[src/rtl/fifo_pkg.sv]
// Shared defaults and sizing helpers for the parameterised synchronous FIFO.
// Holds the count-width function and the threshold defaults used by the top level.
package fifo_pkg;

   localparam int DEF_WIDTH    = 8;
   localparam int DEF_DEPTH    = 8;
   localparam int DEF_AE_LEVEL = 2;
   localparam int AF_MARGIN    = 2;
   localparam int MAX_DEPTH    = 1024;
   localparam int MAX_WIDTH    = 64;

   // Occupancy needs one bit more than the pointer so that DEPTH itself is representable.
   function automatic int count_width(input int depth);
      return $clog2(depth) + 1;
   endfunction

   function automatic int def_af_level(input int depth);
      return depth - AF_MARGIN;
   endfunction

   function automatic bit is_pow2(input int value);
      return (value > 0) && ((value & (value - 1)) == 0);
   endfunction

endpackage

[src/rtl/fifo_mem_dp.sv]
// Simple dual-port storage: one write port, one registered read port.
// Only the read data register is reset; the array itself is never cleared.
module fifo_mem_dp
   import fifo_pkg::*;
#(
   parameter int WIDTH = DEF_WIDTH,
   parameter int DEPTH = DEF_DEPTH,
   parameter int AW    = $clog2(DEPTH)
) (
   input  logic             clk,
   input  logic             reset,
   input  logic             wr_en,
   input  logic [AW-1:0]    wr_addr,
   input  logic [WIDTH-1:0] wr_data,
   input  logic             rd_en,
   input  logic [AW-1:0]    rd_addr,
   output logic [WIDTH-1:0] rd_data
);

   logic [WIDTH-1:0] mem [DEPTH];

   always_ff @(posedge clk) begin
      if (wr_en) begin
         mem[wr_addr] <= wr_data;
      end
   end

   // Same-address read and write on one edge returns the old word (full FIFO, read+write).
   always_ff @(posedge clk) begin
      if (reset) begin
         rd_data <= '0;
      end else if (rd_en) begin
         rd_data <= mem[rd_addr];
      end
   end

endmodule

[src/rtl/param_sync_fifo.sv]
// Parameterised single-clock FIFO: pointer, occupancy and flag control around fifo_mem_dp.
// All flags are registered from the next-state count, so no input reaches an output combinationally.
module param_sync_fifo
   import fifo_pkg::*;
#(
   parameter int WIDTH    = DEF_WIDTH,
   parameter int DEPTH    = DEF_DEPTH,
   parameter int AF_LEVEL = def_af_level(DEPTH),
   parameter int AE_LEVEL = DEF_AE_LEVEL
) (
   input  logic                          clk,
   input  logic                          reset,
   input  logic                          write_e,
   input  logic                          read_e,
   input  logic [WIDTH-1:0]              data_in,
   output logic [WIDTH-1:0]              data_out,
   output logic                          rd_valid,
   output logic                          full,
   output logic                          empty,
   output logic                          almost_full,
   output logic                          almost_empty,
   output logic [count_width(DEPTH)-1:0] count,
   output logic                          overflow,
   output logic                          underflow
);

   localparam int PW = $clog2(DEPTH);
   localparam int CW = count_width(DEPTH);

   localparam logic [CW-1:0] FULL_CNT = CW'(DEPTH);
   localparam logic [CW-1:0] AF_CNT   = CW'(AF_LEVEL);
   localparam logic [CW-1:0] AE_CNT   = CW'(AE_LEVEL);

   generate
      if (!is_pow2(DEPTH) || (DEPTH < 2) || (DEPTH > MAX_DEPTH)) begin : g_bad_depth
         $error("param_sync_fifo: DEPTH must be a power of two in 2..1024");
      end
      if ((WIDTH < 1) || (WIDTH > MAX_WIDTH)) begin : g_bad_width
         $error("param_sync_fifo: WIDTH must be in 1..64");
      end
      if (AE_LEVEL >= AF_LEVEL) begin : g_bad_levels
         $error("param_sync_fifo: AE_LEVEL must be below AF_LEVEL");
      end
      if ((AE_LEVEL < 0) || (AF_LEVEL > DEPTH)) begin : g_bad_range
         $error("param_sync_fifo: thresholds must lie within 0..DEPTH");
      end
   endgenerate

   logic [PW-1:0] wr_ptr;
   logic [PW-1:0] rd_ptr;
   logic          wr_acc;
   logic          rd_acc;
   logic [CW-1:0] count_nxt;

   // A full FIFO still takes a write when a read frees the slot on the same edge.
   always_comb begin
      wr_acc    = write_e & (~full | read_e);
      rd_acc    = read_e & ~empty;
      count_nxt = count;
      if (wr_acc && !rd_acc) begin
         count_nxt = count + CW'(1);
      end else if (rd_acc && !wr_acc) begin
         count_nxt = count - CW'(1);
      end
   end

   always_ff @(posedge clk) begin
      if (reset) begin
         wr_ptr       <= '0;
         rd_ptr       <= '0;
         count        <= '0;
         full         <= 1'b0;
         empty        <= 1'b1;
         almost_full  <= 1'b0;
         almost_empty <= 1'b1;
         rd_valid     <= 1'b0;
         overflow     <= 1'b0;
         underflow    <= 1'b0;
      end else begin
         if (wr_acc) begin
            wr_ptr <= wr_ptr + PW'(1);
         end
         if (rd_acc) begin
            rd_ptr <= rd_ptr + PW'(1);
         end
         count        <= count_nxt;
         full         <= (count_nxt == FULL_CNT);
         empty        <= (count_nxt == '0);
         almost_full  <= (count_nxt >= AF_CNT);
         almost_empty <= (count_nxt <= AE_CNT);
         rd_valid     <= rd_acc;
         overflow     <= write_e & ~wr_acc;
         underflow    <= read_e & empty;
      end
   end

   // Reset blocks the array write so that stored contents survive but are never disturbed by it.
   fifo_mem_dp #(
      .WIDTH (WIDTH),
      .DEPTH (DEPTH),
      .AW    (PW)
   ) u_mem (
      .clk     (clk),
      .reset   (reset),
      .wr_en   (wr_acc & ~reset),
      .wr_addr (wr_ptr),
      .wr_data (data_in),
      .rd_en   (rd_acc & ~reset),
      .rd_addr (rd_ptr),
      .rd_data (data_out)
   );

endmodule

[config.mk]
export PLATFORM = ihp-sg13g2
export DESIGN_NAME = param_sync_fifo
export DESIGN_NICKNAME = d
export VERILOG_FILES = /design/src/rtl/fifo_pkg.sv /design/src/rtl/fifo_mem_dp.sv /design/src/rtl/param_sync_fifo.sv
export SDC_FILE = /design/constraint.sdc
export NUM_CORES = 1
export LEC_CHECK = 0
export BUFFER_PORTS_ARGS = -buffer_cell sg13g2_buf_4
export CORE_ASPECT_RATIO = 0.7
export CORE_UTILIZATION = 59
export DETAILED_ROUTE_END_ITERATION = 10
export GPL_ROUTABILITY_DRIVEN = 0
export PLACE_DENSITY_LB_ADDON = 0.08
export SLEW_MARGIN = 20
export SYNTH_ARGS = -nofsm -noshare
export SYNTH_HDL_FRONTEND = slang
export SYNTH_SLANG_ARGS = --single-unit
[constraint.sdc]
create_clock -name clk -period 1.4 [get_ports clk]
set_input_delay 0.14 -clock clk [delete_from_list [all_inputs] [get_ports clk]]
set_output_delay 0.14 -clock clk [all_outputs]
set_load 0.03 [all_outputs]
# [Yosys cells after proc, flatten, opt, wreduce, memory -nomap -nowiden]
# Memory sizes are Yosys's and may differ from the RTL's. A register that Yosys moved wholly into a read port is not among the register bits.
# Cells that the tools add are included.
[totals] ff_bits=17 mem_bits_rw=64 elab_cells=38 memories=1
[classes] add_sub_neg=4 magnitude_cmp=2 n_eq_ne=1 n_mux=4 bitwise=11 n_reduce_logical=5
[mem_list] name="u_mem.mem" words=8 word_bits=8 rd=1 rd_clocked_by_memory_dff=1 write_ports=1 line_no="fifo_mem_dp.sv:20" source="logic [WIDTH-1:0] mem [DEPTH];"
[op_table] operator="4-bit two-way mux" count=2
[op_table] operator="3-bit by 1-bit adder with 3-bit output, second input constant" count=2
[op_table] operator="1-bit AND" count=6
[op_table] operator="4-bit by 1-bit adder with 4-bit output, second input constant" count=1
[op_table] operator="4-bit == test, second input constant" count=1
[op_table] operator="4-bit by 3-bit >= comparator with 1-bit output, second input constant" count=1
[op_table] operator="4-bit by 2-bit less-or-equal comparator with 1-bit output, second input constant" count=1
[op_table] operator="4-bit zero test" count=1
[op_table] operator="1-bit inverter" count=4
[op_table] operator="4-bit by 1-bit subtractor with 4-bit output, second input constant" count=1
[op_table] operator="1-bit logical AND" count=2
[op_table] operator="1-bit zero test" count=2
[op_table] operator="1-bit two-way mux" count=2
[op_table] operator="1-bit bitwise OR" count=1

# [Depth between registers and ports, before layout]
# Gate-level depths: netlist (run 1).
[depth] depth_word=8 mapped_depth=6

# [Modules after synthesis]
# A second synthesis (run 1) with hierarchy kept.
[hier_totals] cells_unflattened=357 area_unflattened_um2=8037.8
[by_module_without_submodules] module="fifo_mem_dp" instances=1 cells_per_inst=254 area_per_inst_um2=6335.9 seq_area_each_um2=3527.2
[by_module_without_submodules] module="param_sync_fifo" instances=1 cells_per_inst=103 area_per_inst_um2=1701.9 seq_area_each_um2=832.8

# [Worst setup path before layout (run 1)]
# OpenSTA, ideal clock, no wires.
[synth_path] path_type="register -> register" startpoint="register full" endpoint="memory u_mem.mem[0][0] in the netlist's numbering" setup_ns=0.122 arrival_ns=1.002 slack_ns=0.277 path_stages_with_launch=6 n_path_buf=0 synth_period_minus_slack_ns=1.123 cell_sequence="dfrbpq_1 -> nand2b_2 -> nor2b_2 -> nand2b_2 -> nor3_2 -> mux2_1"
[synth_via] elab_chain_len=6
[synth_lines] element="from (decl)" line_no="param_sync_fifo.sv:18" source="output logic full,"
[synth_lines] element="from (signal assigned)" line_no="param_sync_fifo.sv:87" source="full <= (count_nxt == FULL_CNT);"
[synth_lines] element="1-bit inverter" line_no="param_sync_fifo.sv:57" source="wr_acc = write_e & (~full | read_e);"
[synth_lines] element="1-bit bitwise OR" line_no="param_sync_fifo.sv:57"
[synth_lines] element="1-bit AND" line_no="param_sync_fifo.sv:57"
[synth_lines] element="1-bit AND" line_no="param_sync_fifo.sv:105" source=".wr_en (wr_acc & ~reset),"
[synth_lines] element="1-bit two-way mux" line_no="fifo_mem_dp.sv:23" source="if (wr_en) begin"
[synth_lines] element="1-bit two-way mux (not written as such)" line_no="fifo_mem_dp.sv:24" source="mem[wr_addr] <= wr_data;"
[synth_lines] element="to (decl)" line_no="fifo_mem_dp.sv:20"
# No other way between the ends.

# [Worst setup path in the final report (run 1)]
[layout_path] startpoint="register empty" endpoint="register full"
[layout_via] elab_chain_len=6 word_cells_on_any_way=8 classes_between="1 x eq/ne; 2 x mux; 2 x bitwise; 3 x reduce/logical"
[layout_lines] element="from (decl)" line_no="param_sync_fifo.sv:19" source="output logic empty,"
[layout_lines] element="from (signal assigned)" line_no="param_sync_fifo.sv:88" source="empty <= (count_nxt == '0);"
[layout_lines] element="1-bit inverter (*)" line_no="param_sync_fifo.sv:58" source="rd_acc = read_e & ~empty;"
[layout_lines] element="1-bit AND (*)" line_no="param_sync_fifo.sv:58"
[layout_lines] element="1-bit logical AND / 1-bit zero test (equally long branches)" line_no="param_sync_fifo.sv:62, param_sync_fifo.sv:60"
[layout_lines] element="4-bit two-way mux / 1-bit logical AND (equally long branches)" line_no="param_sync_fifo.sv:62, param_sync_fifo.sv:60"
[layout_lines] element="4-bit two-way mux (*)" line_no="param_sync_fifo.sv:60" source="if (wr_acc && !rd_acc) begin"
[layout_lines] element="4-bit == test (*)" line_no="param_sync_fifo.sv:87"
# Every way passes the cells marked *; elsewhere a longest branch is shown, timed or not.
# A chain may end at the register's enable or synchronous reset.

==> results of run 1 <==
-- synth_stat cells --
master | count | share of area [%]
dfrbpq_1 | 89 | 58
mux2_1 | 72 | 17
nor2_1 | 29 | 2.8
mux4_1 | 16 | 8.1
nand2_1 | 11 | 1.1
nand3_1 | 10 | 1.2
nor3_1 | 9 | 1.1
buf_2 | 7 | 0.84
inv_1 | 7 | 0.51
xnor2_1 | 6 | 1.2
buf_1 | 5 | 0.48
a21oi_1 | 4 | 0.48
and2_1 | 4 | 0.48
nor3_2 | 4 | 0.87
xor2_1 | 4 | 0.77
and4_1 | 3 | 0.58
nand2b_1 | 3 | 0.36
nor4_1 | 3 | 0.43
o21ai_1 | 3 | 0.36
or2_1 | 3 | 0.36
a21o_1 | 2 | 0.34
a221oi_1 | 2 | 0.39
a22oi_1 | 2 | 0.29
nand2b_2 | 2 | 0.39
nor2b_1 | 2 | 0.24
and3_1 | 1 | 0.17
buf_4 | 1 | 0.19
buf_8 | 1 | 0.31
nor2b_2 | 1 | 0.17
or4_1 | 1 | 0.19
tiehi | 1 | 0.096
-- through the flow --
stage / total power, mW / setup WS [ns] / util, % / hold WS, ns
after global placement: 5.04 / 0.226 / 71.2 / 0.306
after detailed placement: 5.07 / 0.170 / 71.2 / 0.304
final: 6.56 / 0.153 / 75.9 / 0.0189
after global routing: 6.80 / 0.0688 / 75.9 / 0.00861
after floorplan: 4.79 / 0.277 / - / 0.250
after CTS: 6.58 / 0.178 / 74.8 / 0.00410
-- placed cells by master, fill, tap and decap left out, drive strengths merged --
cell          n
o21ai         3
xnor2         6
nand2b        5
a22oi         2
nor2         29
nor3         13
dfrbpq       89
dlygate4sd3   9
a21oi         4
xor2          4
a21o          2
and3          1
a221oi        2
tiehi        89
nand3        10
nor4          3
nand2        11
and2          4
or4           1
mux4         16
or2           3
buf          73
and4          3
inv          14
nor2b         3
mux2         72
-- sequential cells by signal, indices dropped and copies added (netlist names) --
signal and cells:
underflow 1, u_mem.mem 64, wr_ptr 3, count 4, empty 1, rd_ptr 3
almost_empty 1, full 1, overflow 1, u_mem.rd_data 8, almost_full 1, rd_valid 1
-- worst reg2reg max path, stage delays in order, from the launching register on --
cell and delay, ns:
dfrbpq_1 0.24, nand2b_1 0.14, nand3_1 0.26, xnor2_1 0.19
or4_1 0.21, a21oi_1 0.09
-- per-layer routing --
metal   share of wire, %  up-vias
Metal2                53     1180
Metal1                 -     1425
Metal5                 0        -
Metal3                45       38
Metal4               1.7        0
-- repair_timing --
item / in CTS / in global routing
hold endpoints to repair: 4 / 14
endpoints found under the setup margin: 0 / 0
hold buffers: 1 / 8
gates resized for setup: 0 / 0
-- cell families (layout without fill, tap and decap cells) --
logic type / Yosys count / in the layout / share of synthesized area [%]
AOI/OAI and AO/OA: 13 / 13 / 1.86
xor gates and xnor gates: 10 / 10 / 1.93
buffers and inverters: 21 / 96 / 2.34
DFF: 89 / 89 / 57.9
muxes: 88 / 88 / 25.5
other: 1 / 89 / 0.0964
and+or+nand+nor: 86 / 86 / 10.4
-- area by class of cell --
type	count	share of cell area (%)
Inverter	7	0.412
Tie cell	89	6.98
Sequential cell	89	47.1
Clock buffer	17	4.23
Clock inverter	7	0.412
Multi-Input combinational cell	197	32.2
Timing Repair Buffer	65	8.63
-- worst max path at each step --
| stage | start | end | slack [ns] | cells after the start |
|---|---|---|---|---|
| 2_1_floorplan | full$_SDFF_PP0_ | u_mem.mem[0][0]$_DFFE_PP_ | 0.28 | 5 |
| 3_3_place_gp | write_e | full$_SDFF_PP0_ | 0.23 | 6 |
| 3_5_place_dp | read_e | u_mem.mem[2][5]$_DFFE_PP_ | 0.17 | 7 |
| 4_1_cts | empty$_SDFF_PP1_ | full$_SDFF_PP0_ | 0.18 | 5 |
| 5_1_grt | empty$_SDFF_PP1_ | almost_full$_SDFF_PP0_ | 0.07 | 5 |
| 6_report | empty$_SDFF_PP1_ | full$_SDFF_PP0_ | 0.15 | 5 |
-- power by group through the flow --
stage | logic [mW] | clock network, mW | registers, mW
final | 0.892 | 1.51 | 4.16
after global routing | 0.966 | 1.63 | 4.20
after CTS | 0.879 | 1.54 | 4.16
after detailed placement | 0.870 | 0 | 4.20
after global placement | 0.851 | 0 | 4.19
after floorplan | 0.603 | 0 | 4.19
==> reports/metrics.cfg, run 1 <==
[global_route]
gr-total-overflow=0
grtUsagemetal3_pct=13.2
grt_pass1_vias=2848
busiest_layer=Metal2
grt_max_degree=17
antenna_found_initial=0
grt.total_usage_pct=7.88
use_metal4_pct=0
globalRoutemetal2Util_pct=19.1
grt_pass1_wl_um=18800

[power_and_ir_drop]
clkPwrFrac_pct=23.0
power_switching_mw=1.16
power.density_nw_per_um2=709
p_leak_nw=244
netSwitchingFraction_pct=17.6
ir_drop_v=0.00987
p_int_mw=5.40
power_frac_seq_pct=63.4
p_comb_share_pct=13.6

[timing]
fanout_violations=1
hold_viol_final=0
slew_viol_final=0
tns_ns=0
finClkSkew_ns=0.00274
slew_headroom_pct=89.1
finalCritPeriodShare_pct=89.1
setup_viol=0
timing.fmax_mhz=802
min_period_ns=1.25
tightest_slew_ns=0.273
rsz0062_at_grt=no

[routing]
drc=0
wl_per_cell_um=25.8
dr_wl_metal4_um=203
firstDrtPassIters=4
vias=2643
metal2_length_um=6420
drt_wl_total_um=12100
drt_iter0_markers=127
vias_per_cell=5.61
drtAntennaViolNets=0
wl_metal3_um=5520

[worst_setup_path]
rr_worst_depth=5
r2r_end=full$_SDFF_PP0_
rrSetupSlack_ns=0.15
critPathSlowestCell=nand3_1
crit_chain=nand2b_1 > nand3_1 > xnor2_1 > or4_1 > a21oi_1
rr_startpoint=empty$_SDFF_PP1_
worstPathRequired_ns=1.61
worstPathMaxFanout=6
cp.buffers_inverters=0
startpoint_type=flop
path_class=reg -> reg
cpPeakStageDelay_ns=0.26
critPathArrivalTime_ns=1.45
crit_family=simple AND/OR/NAND/NOR gates
end_kind=flop

[die]
rows=24
die_h_um=129
fp.dieW_um=170
ios=31
coreArea_um2=12200
die_area_um2=22000
taps=0
initial_utilization_pct=61.7

[layout]
design_area_um2=9260
regArea_um2=4360
areaGrowthSynthToFinish_pct=23.0
antenna-diode-count=0
n_fill_cell=505
multi_input_area_um2=2980
drive_above_1_share_pct=13.0
final_cells=471
final_net_count=478

[cts]
clk_pin_slew_worst_paths_ns=0.03
postCtsSetupBuffers=0
clkLatencyLatePin_ns=0.33
cts_htree_levels=4
cts_buffer_depth=2
clock-sinks=89
cts-root-buf=buf_4
cts_buffers=17
cts_tree=built

[logic_synthesis]
synth-seq-area-share_pct=57.9
syn_area_per_cell_um2=24.4
synth_warnings=1
post_synth_instance_area_um2=7530
synthDistinctLibCells=31
syn_inst=308
ys_ff_latch=89

[run]
maxCapViolations=0

[worst_hold_path]
whs_endpoint=underflow$_SDFF_PP0_
hold_depth=3
min_from=read_e
hold_path_class=in -> reg

[placement]
place_inst=438
portBuffers=30
placed_cell_area_um2=8680
dpl.hpwl_um=8900

[run_status]
violations=fanout limit
status=finished with violations

No activity file was read; power rests on OpenSTA's default activity.
==> run 2: changes to the inputs <==
- BUFFER_PORTS_ARGS: -buffer_cell sg13g2_buf_4 -> default
- CORE_UTILIZATION: 59 -> 61
- DONT_BUFFER_PORTS: default -> 1
- RECOVER_POWER: default -> 100
- clock period: 1.4 -> 1.25 ns (I/O delays scaled with it)
==> reports/metrics.cfg, run 2 (synthesis results as in run 1) <==
[worst_setup_path]
startpoint_type=flop
critPathArrivalTime_ns=1.39
r2r_end=wr_ptr[2]$_SDFFE_PP0P_
worstPathMaxFanout=6
rr_worst_depth=6
worstPathRequired_ns=1.47
path_class=reg -> reg
end_kind=flop
rrSetupSlack_ns=0.08
rr_startpoint=full$_SDFF_PP0_

[cts]
clkLatencyLatePin_ns=0.33
clk_pin_slew_worst_paths_ns=0.04
cts_htree_levels=4
clock-sinks=89
cts_tree=built
cts_buffer_depth=2
cts_buffers=17
cts-root-buf=buf_4

[timing]
slew_headroom_pct=89.6
finClkSkew_ns=0.00381
timing.fmax_mhz=853
slew_viol_final=0
min_period_ns=1.17
fanout_violations=1
tns_ns=0
tightest_slew_ns=0.262
setup_viol=0
hold_viol_final=0
finalCritPeriodShare_pct=93.8

[placement]
portBuffers=0
dpl.hpwl_um=8340
place_inst=402

[die]
taps=0
die_area_um2=21500
coreArea_um2=12000
fp.dieW_um=168
rows=24
ios=31
die_h_um=128
initial_utilization_pct=62.6

[global_route]
grt_pass1_vias=2738
grt_max_degree=17
grt.total_usage_pct=7.83
gr-total-overflow=0
grt_pass1_wl_um=18500
antenna_found_initial=0

[layout]
antenna-diode-count=0
areaGrowthSynthToFinish_pct=18.9
final_cells=447
top_register=u_mem.mem
largest_register_ffs=64
layout_commonest_cell=tiehi
final_net_count=454
reg_top3=u_mem.mem (64), u_mem.rd_data (8), count (4)
drive_above_1_share_pct=8.28
final_cell_mix=89 x tiehi, 87 x dfrbpq_1, 72 x mux2_1

[routing]
drtAntennaViolNets=0
vias=2571
drt_wl_total_um=11800
vias_per_cell=5.75
wl_per_cell_um=26.4
firstDrtPassIters=4
drc=0
drt_iter0_markers=127

[power_and_ir_drop]
power_switching_mw=1.29
p_leak_nw=253
power_frac_seq_pct=64.6
p_comb_share_pct=12.0
clkPwrFrac_pct=23.4
power.density_nw_per_um2=815
p_int_mw=6.00
total_power_mw=7.29
ir_drop_v=0.00521
netSwitchingFraction_pct=17.7

[worst_hold_path]
hold_path_class=in -> reg
whs_endpoint=count[0]$_SDFF_PP0_
min_from=write_e
hold_depth=4

[run_status]
status=finished with violations
violations=fanout limit

[run]
maxCapViolations=0

==> run 2: cell types whose count changed in the layout (fill, tap and decap cells not counted), sizes merged <==
cell | previous run | this run
dlygate4sd3 | 9 | 18
buf | 73 | 40
==> run 2: critical path, cell delays in order, from the launching register on <==
cell           delay (ns)
dfrbpq_2             0.20
nand2b_2             0.07
nand3_1              0.12
or2_1                0.13
xnor2_1              0.10
nor2_1               0.06
dlygate4sd3_1        0.37
==> run 2: how the worst max path moves through the flow <==
stage | to | depth (start not counted) | from
finish | wr_ptr[2]$_SDFFE_PP0P_ | 6 | full$_SDFF_PP0_
global route | full$_SDFF_PP0_ | 5 | empty$_SDFF_PP1_
CTS | full$_SDFF_PP0_ | 5 | empty$_SDFF_PP1_
detailed placement | full$_SDFF_PP0_ | 5 | empty$_SDFF_PP1_
global placement | full$_SDFF_PP0_ | 5 | empty$_SDFF_PP1_
floorplan | u_mem.mem[0][0]$_DFFE_PP_ | 5 | full$_SDFF_PP0_
==> run 2: layout make-up <==
type	instances	area, µm²
tie cells	89	646
repair buffers	41	512
inverters	7	38.1
fillers	481	3070
clock inverters	7	38.1
clock buffers	17	392
multi-input cells	197	2960
flip-flops and latches	89	4360
==> run 2: through the flow <==
| step | area, µm² | hold WS, ns | worst slack, ns | utilization (%) |
|---|---|---|---|---|
| 3_5_place_dp | 8240 | 0.191 | 0.0547 | 68.6 |
| 3_3_place_gp | 8240 | 0.190 | 0.0870 | 68.6 |
| 5_1_grt | 8950 | 0.116 | -0.00397 | 74.5 |
| 4_1_cts | 8950 | 0.0356 | 0.0407 | 74.5 |
| 6_report | 8950 | 0.122 | 0.0775 | 74.5 |
| 2_1_floorplan | 8160 | 0.235 | 0.127 | - |
==> run 2: routing by layer <==
metal	global-route usage, %	vias to the layer above	wire, µm
Metal2	18.9	1171	6150
Metal5	0	-	0
Metal3	13.1	21	5520
Metal4	0	0	155
Metal1	-	1379	-
==> run 2: repair_timing <==
item,CTS,global route
setup buffers,0,1
setup endpoints to repair,0,5
hold buffers,17,1
resized for setup,0,5
hold endpoints to repair,88,1
==> run 2: power by group through the flow <==
stage	Combinational [mW]	Clock, mW	Sequential [mW]
final	0.876	1.70	4.71
after global routing	0.948	1.85	4.76
after CTS	0.867	1.72	4.72
after detailed placement	0.804	0	4.76
after global placement	0.790	0	4.75
after floorplan	0.675	0	4.69
==> run 3: changes to the inputs <==
- PLACE_DENSITY: default -> 0.81
- PLACE_DENSITY_LB_ADDON: 0.08 -> default
==> reports/metrics.cfg, run 3 (synthesis results as in run 1) <==
[run_status]
status=finished with violations
violations=fanout limit

[die]
ios=31
die_area_um2=21500
taps=0
die_h_um=128
initial_utilization_pct=62.6
coreArea_um2=12000
fp.dieW_um=168
rows=24

[run]
maxCapViolations=0

[routing]
vias=2638
drt_wl_total_um=12400
wl_per_cell_um=27.2
drc=0
firstDrtPassIters=4
wl_metal3_um=5780
dr_wl_metal4_um=175
metal2_length_um=6440
vias_per_cell=5.79
drtAntennaViolNets=0
drt_iter0_markers=189

[global_route]
antenna_found_initial=0
grt_pass1_wl_um=19200
gr-total-overflow=0
grt.total_usage_pct=8.17
grt_max_degree=17
grt_pass1_vias=2869

[timing]
finalCritPeriodShare_pct=94.2
tightest_slew_ns=0.278
slew_viol_final=0
finClkSkew_ns=0.00576
hold_viol_final=0
min_period_ns=1.18
timing.fmax_mhz=850
slew_headroom_pct=88.9
setup_viol=0
tns_ns=0
fanout_violations=1
rsz0062_at_grt=no

[cts]
clock-sinks=89
cts_buffers=17
cts_tree=built
cts-root-buf=buf_4
cts_htree_levels=4
clkLatencyLatePin_ns=0.34
cts_buffer_depth=2
clk_pin_slew_worst_paths_ns=0.03

[worst_hold_path]
hold_path_class=in -> reg

[worst_setup_path]
crit_family=simple AND/OR/NAND/NOR gates
cpPeakStageDelay_ns=0.23
rrSetupSlack_ns=0.07
path_class=reg -> reg
critPathSlowestCell=nor2b_1
cp.buffers_inverters=2
end_kind=flop
worstPathRequired_ns=1.47
worstPathMaxFanout=7
critPathArrivalTime_ns=1.39
crit_chain=nor2b_1 > buf_1 > buf_1 > nand2_1 > xor2_1 > nor2_1
startpoint_type=flop
timing.critical_path.mode_cell=buf_1

[placement]
portBuffers=0
dpl.hpwl_um=9030

[layout]
areaGrowthSynthToFinish_pct=20.2
final_cell_mix=89 x dfrbpq_1, 89 x tiehi, 72 x mux2_1
antenna-diode-count=0
final_net_count=463
reg_top3=u_mem.mem (64), u_mem.rd_data (8), count (4)
n_fill_cell=472
fin_util_pct=75.3
largest_register_ffs=64
top_register=u_mem.mem
drive_above_1_share_pct=7.89

[power_and_ir_drop]
ir_drop_v=0.0102
power.density_nw_per_um2=808
p_leak_nw=248

## run 3: changes by cell type in the layout (fill, tap and decap cells not counted), sizes merged
cell         previous run  this run
dlygate4sd3            18        17
buf                    40        50
## run 3: worst min-delay path: cells and delay by family
family	cells	cell delay, ns
and+or+nand+nor	4	0.22
AOI/OAI and AO/OA	1	0.06
## run 3: layout make-up
cell class | instances | area (µm²) | area share, %
clock buffer | 17 | 392 | 4.33
clock inverter | 7 | 38.1 | 0.421
inverter | 7 | 38.1 | 0.421
multi-input combinational | 197 | 2990 | 33.0
sequential | 89 | 4360 | 48.2
tie | 89 | 646 | 7.14
timing repair buffer | 50 | 584 | 6.46
## run 3: path summary, 6_finish.rpt
kind	start	endpoint	cells after the start
worst min-delay path	write_e	empty$_SDFF_PP1_	5
worst min register to register	u_mem.mem[5][1]$_DFFE_PP_	u_mem.mem[5][1]$_DFFE_PP_	1
worst max register to register	empty$_SDFF_PP1_	rd_ptr[1]$_SDFFE_PP0P_	6
worst max-delay path	empty$_SDFF_PP1_	rd_ptr[1]$_SDFFE_PP0P_	6
## run 3: repair_timing
item / 4_1_cts / 5_1_grt
endpoints found under the setup margin: 0 / 4
hold buffers: 17 / 0
hold endpoints to repair: 86 / 0
setup buffers: 0 / 2
gates resized for setup: 0 / 4
## run 3: power by group
| part | internal [mW] | switching (mW) |
|---|---|---|
| combinational | 0.541 | 0.355 |
| clock | 0.982 | 0.716 |
| sequential | 4.48 | 0.234 |
| total | 6.00 | 1.30 |
## run 3: metrics by stage
stage	hold WS, ns	std cells	cell area, µm²	setup slack [ns]	power, mW
after floorplan	0.235	396	8160	0.127	5.37
final	0.108	456	9040	0.0731	7.31
after global placement	0.189	411	8300	0.0802	5.54
after detailed placement	0.191	411	8300	0.0751	5.58
after global routing	0.122	456	9040	0.000297	7.57
after CTS	0.0900	452	9000	0.0625	7.33
## run 3: routing by layer
metal | share of wire [%] | global-route usage [%]
Metal5 | 0 | 0
Metal2 | 52 | 19.8
Metal3 | 47 | 13.6
Metal4 | 1.4 | 0
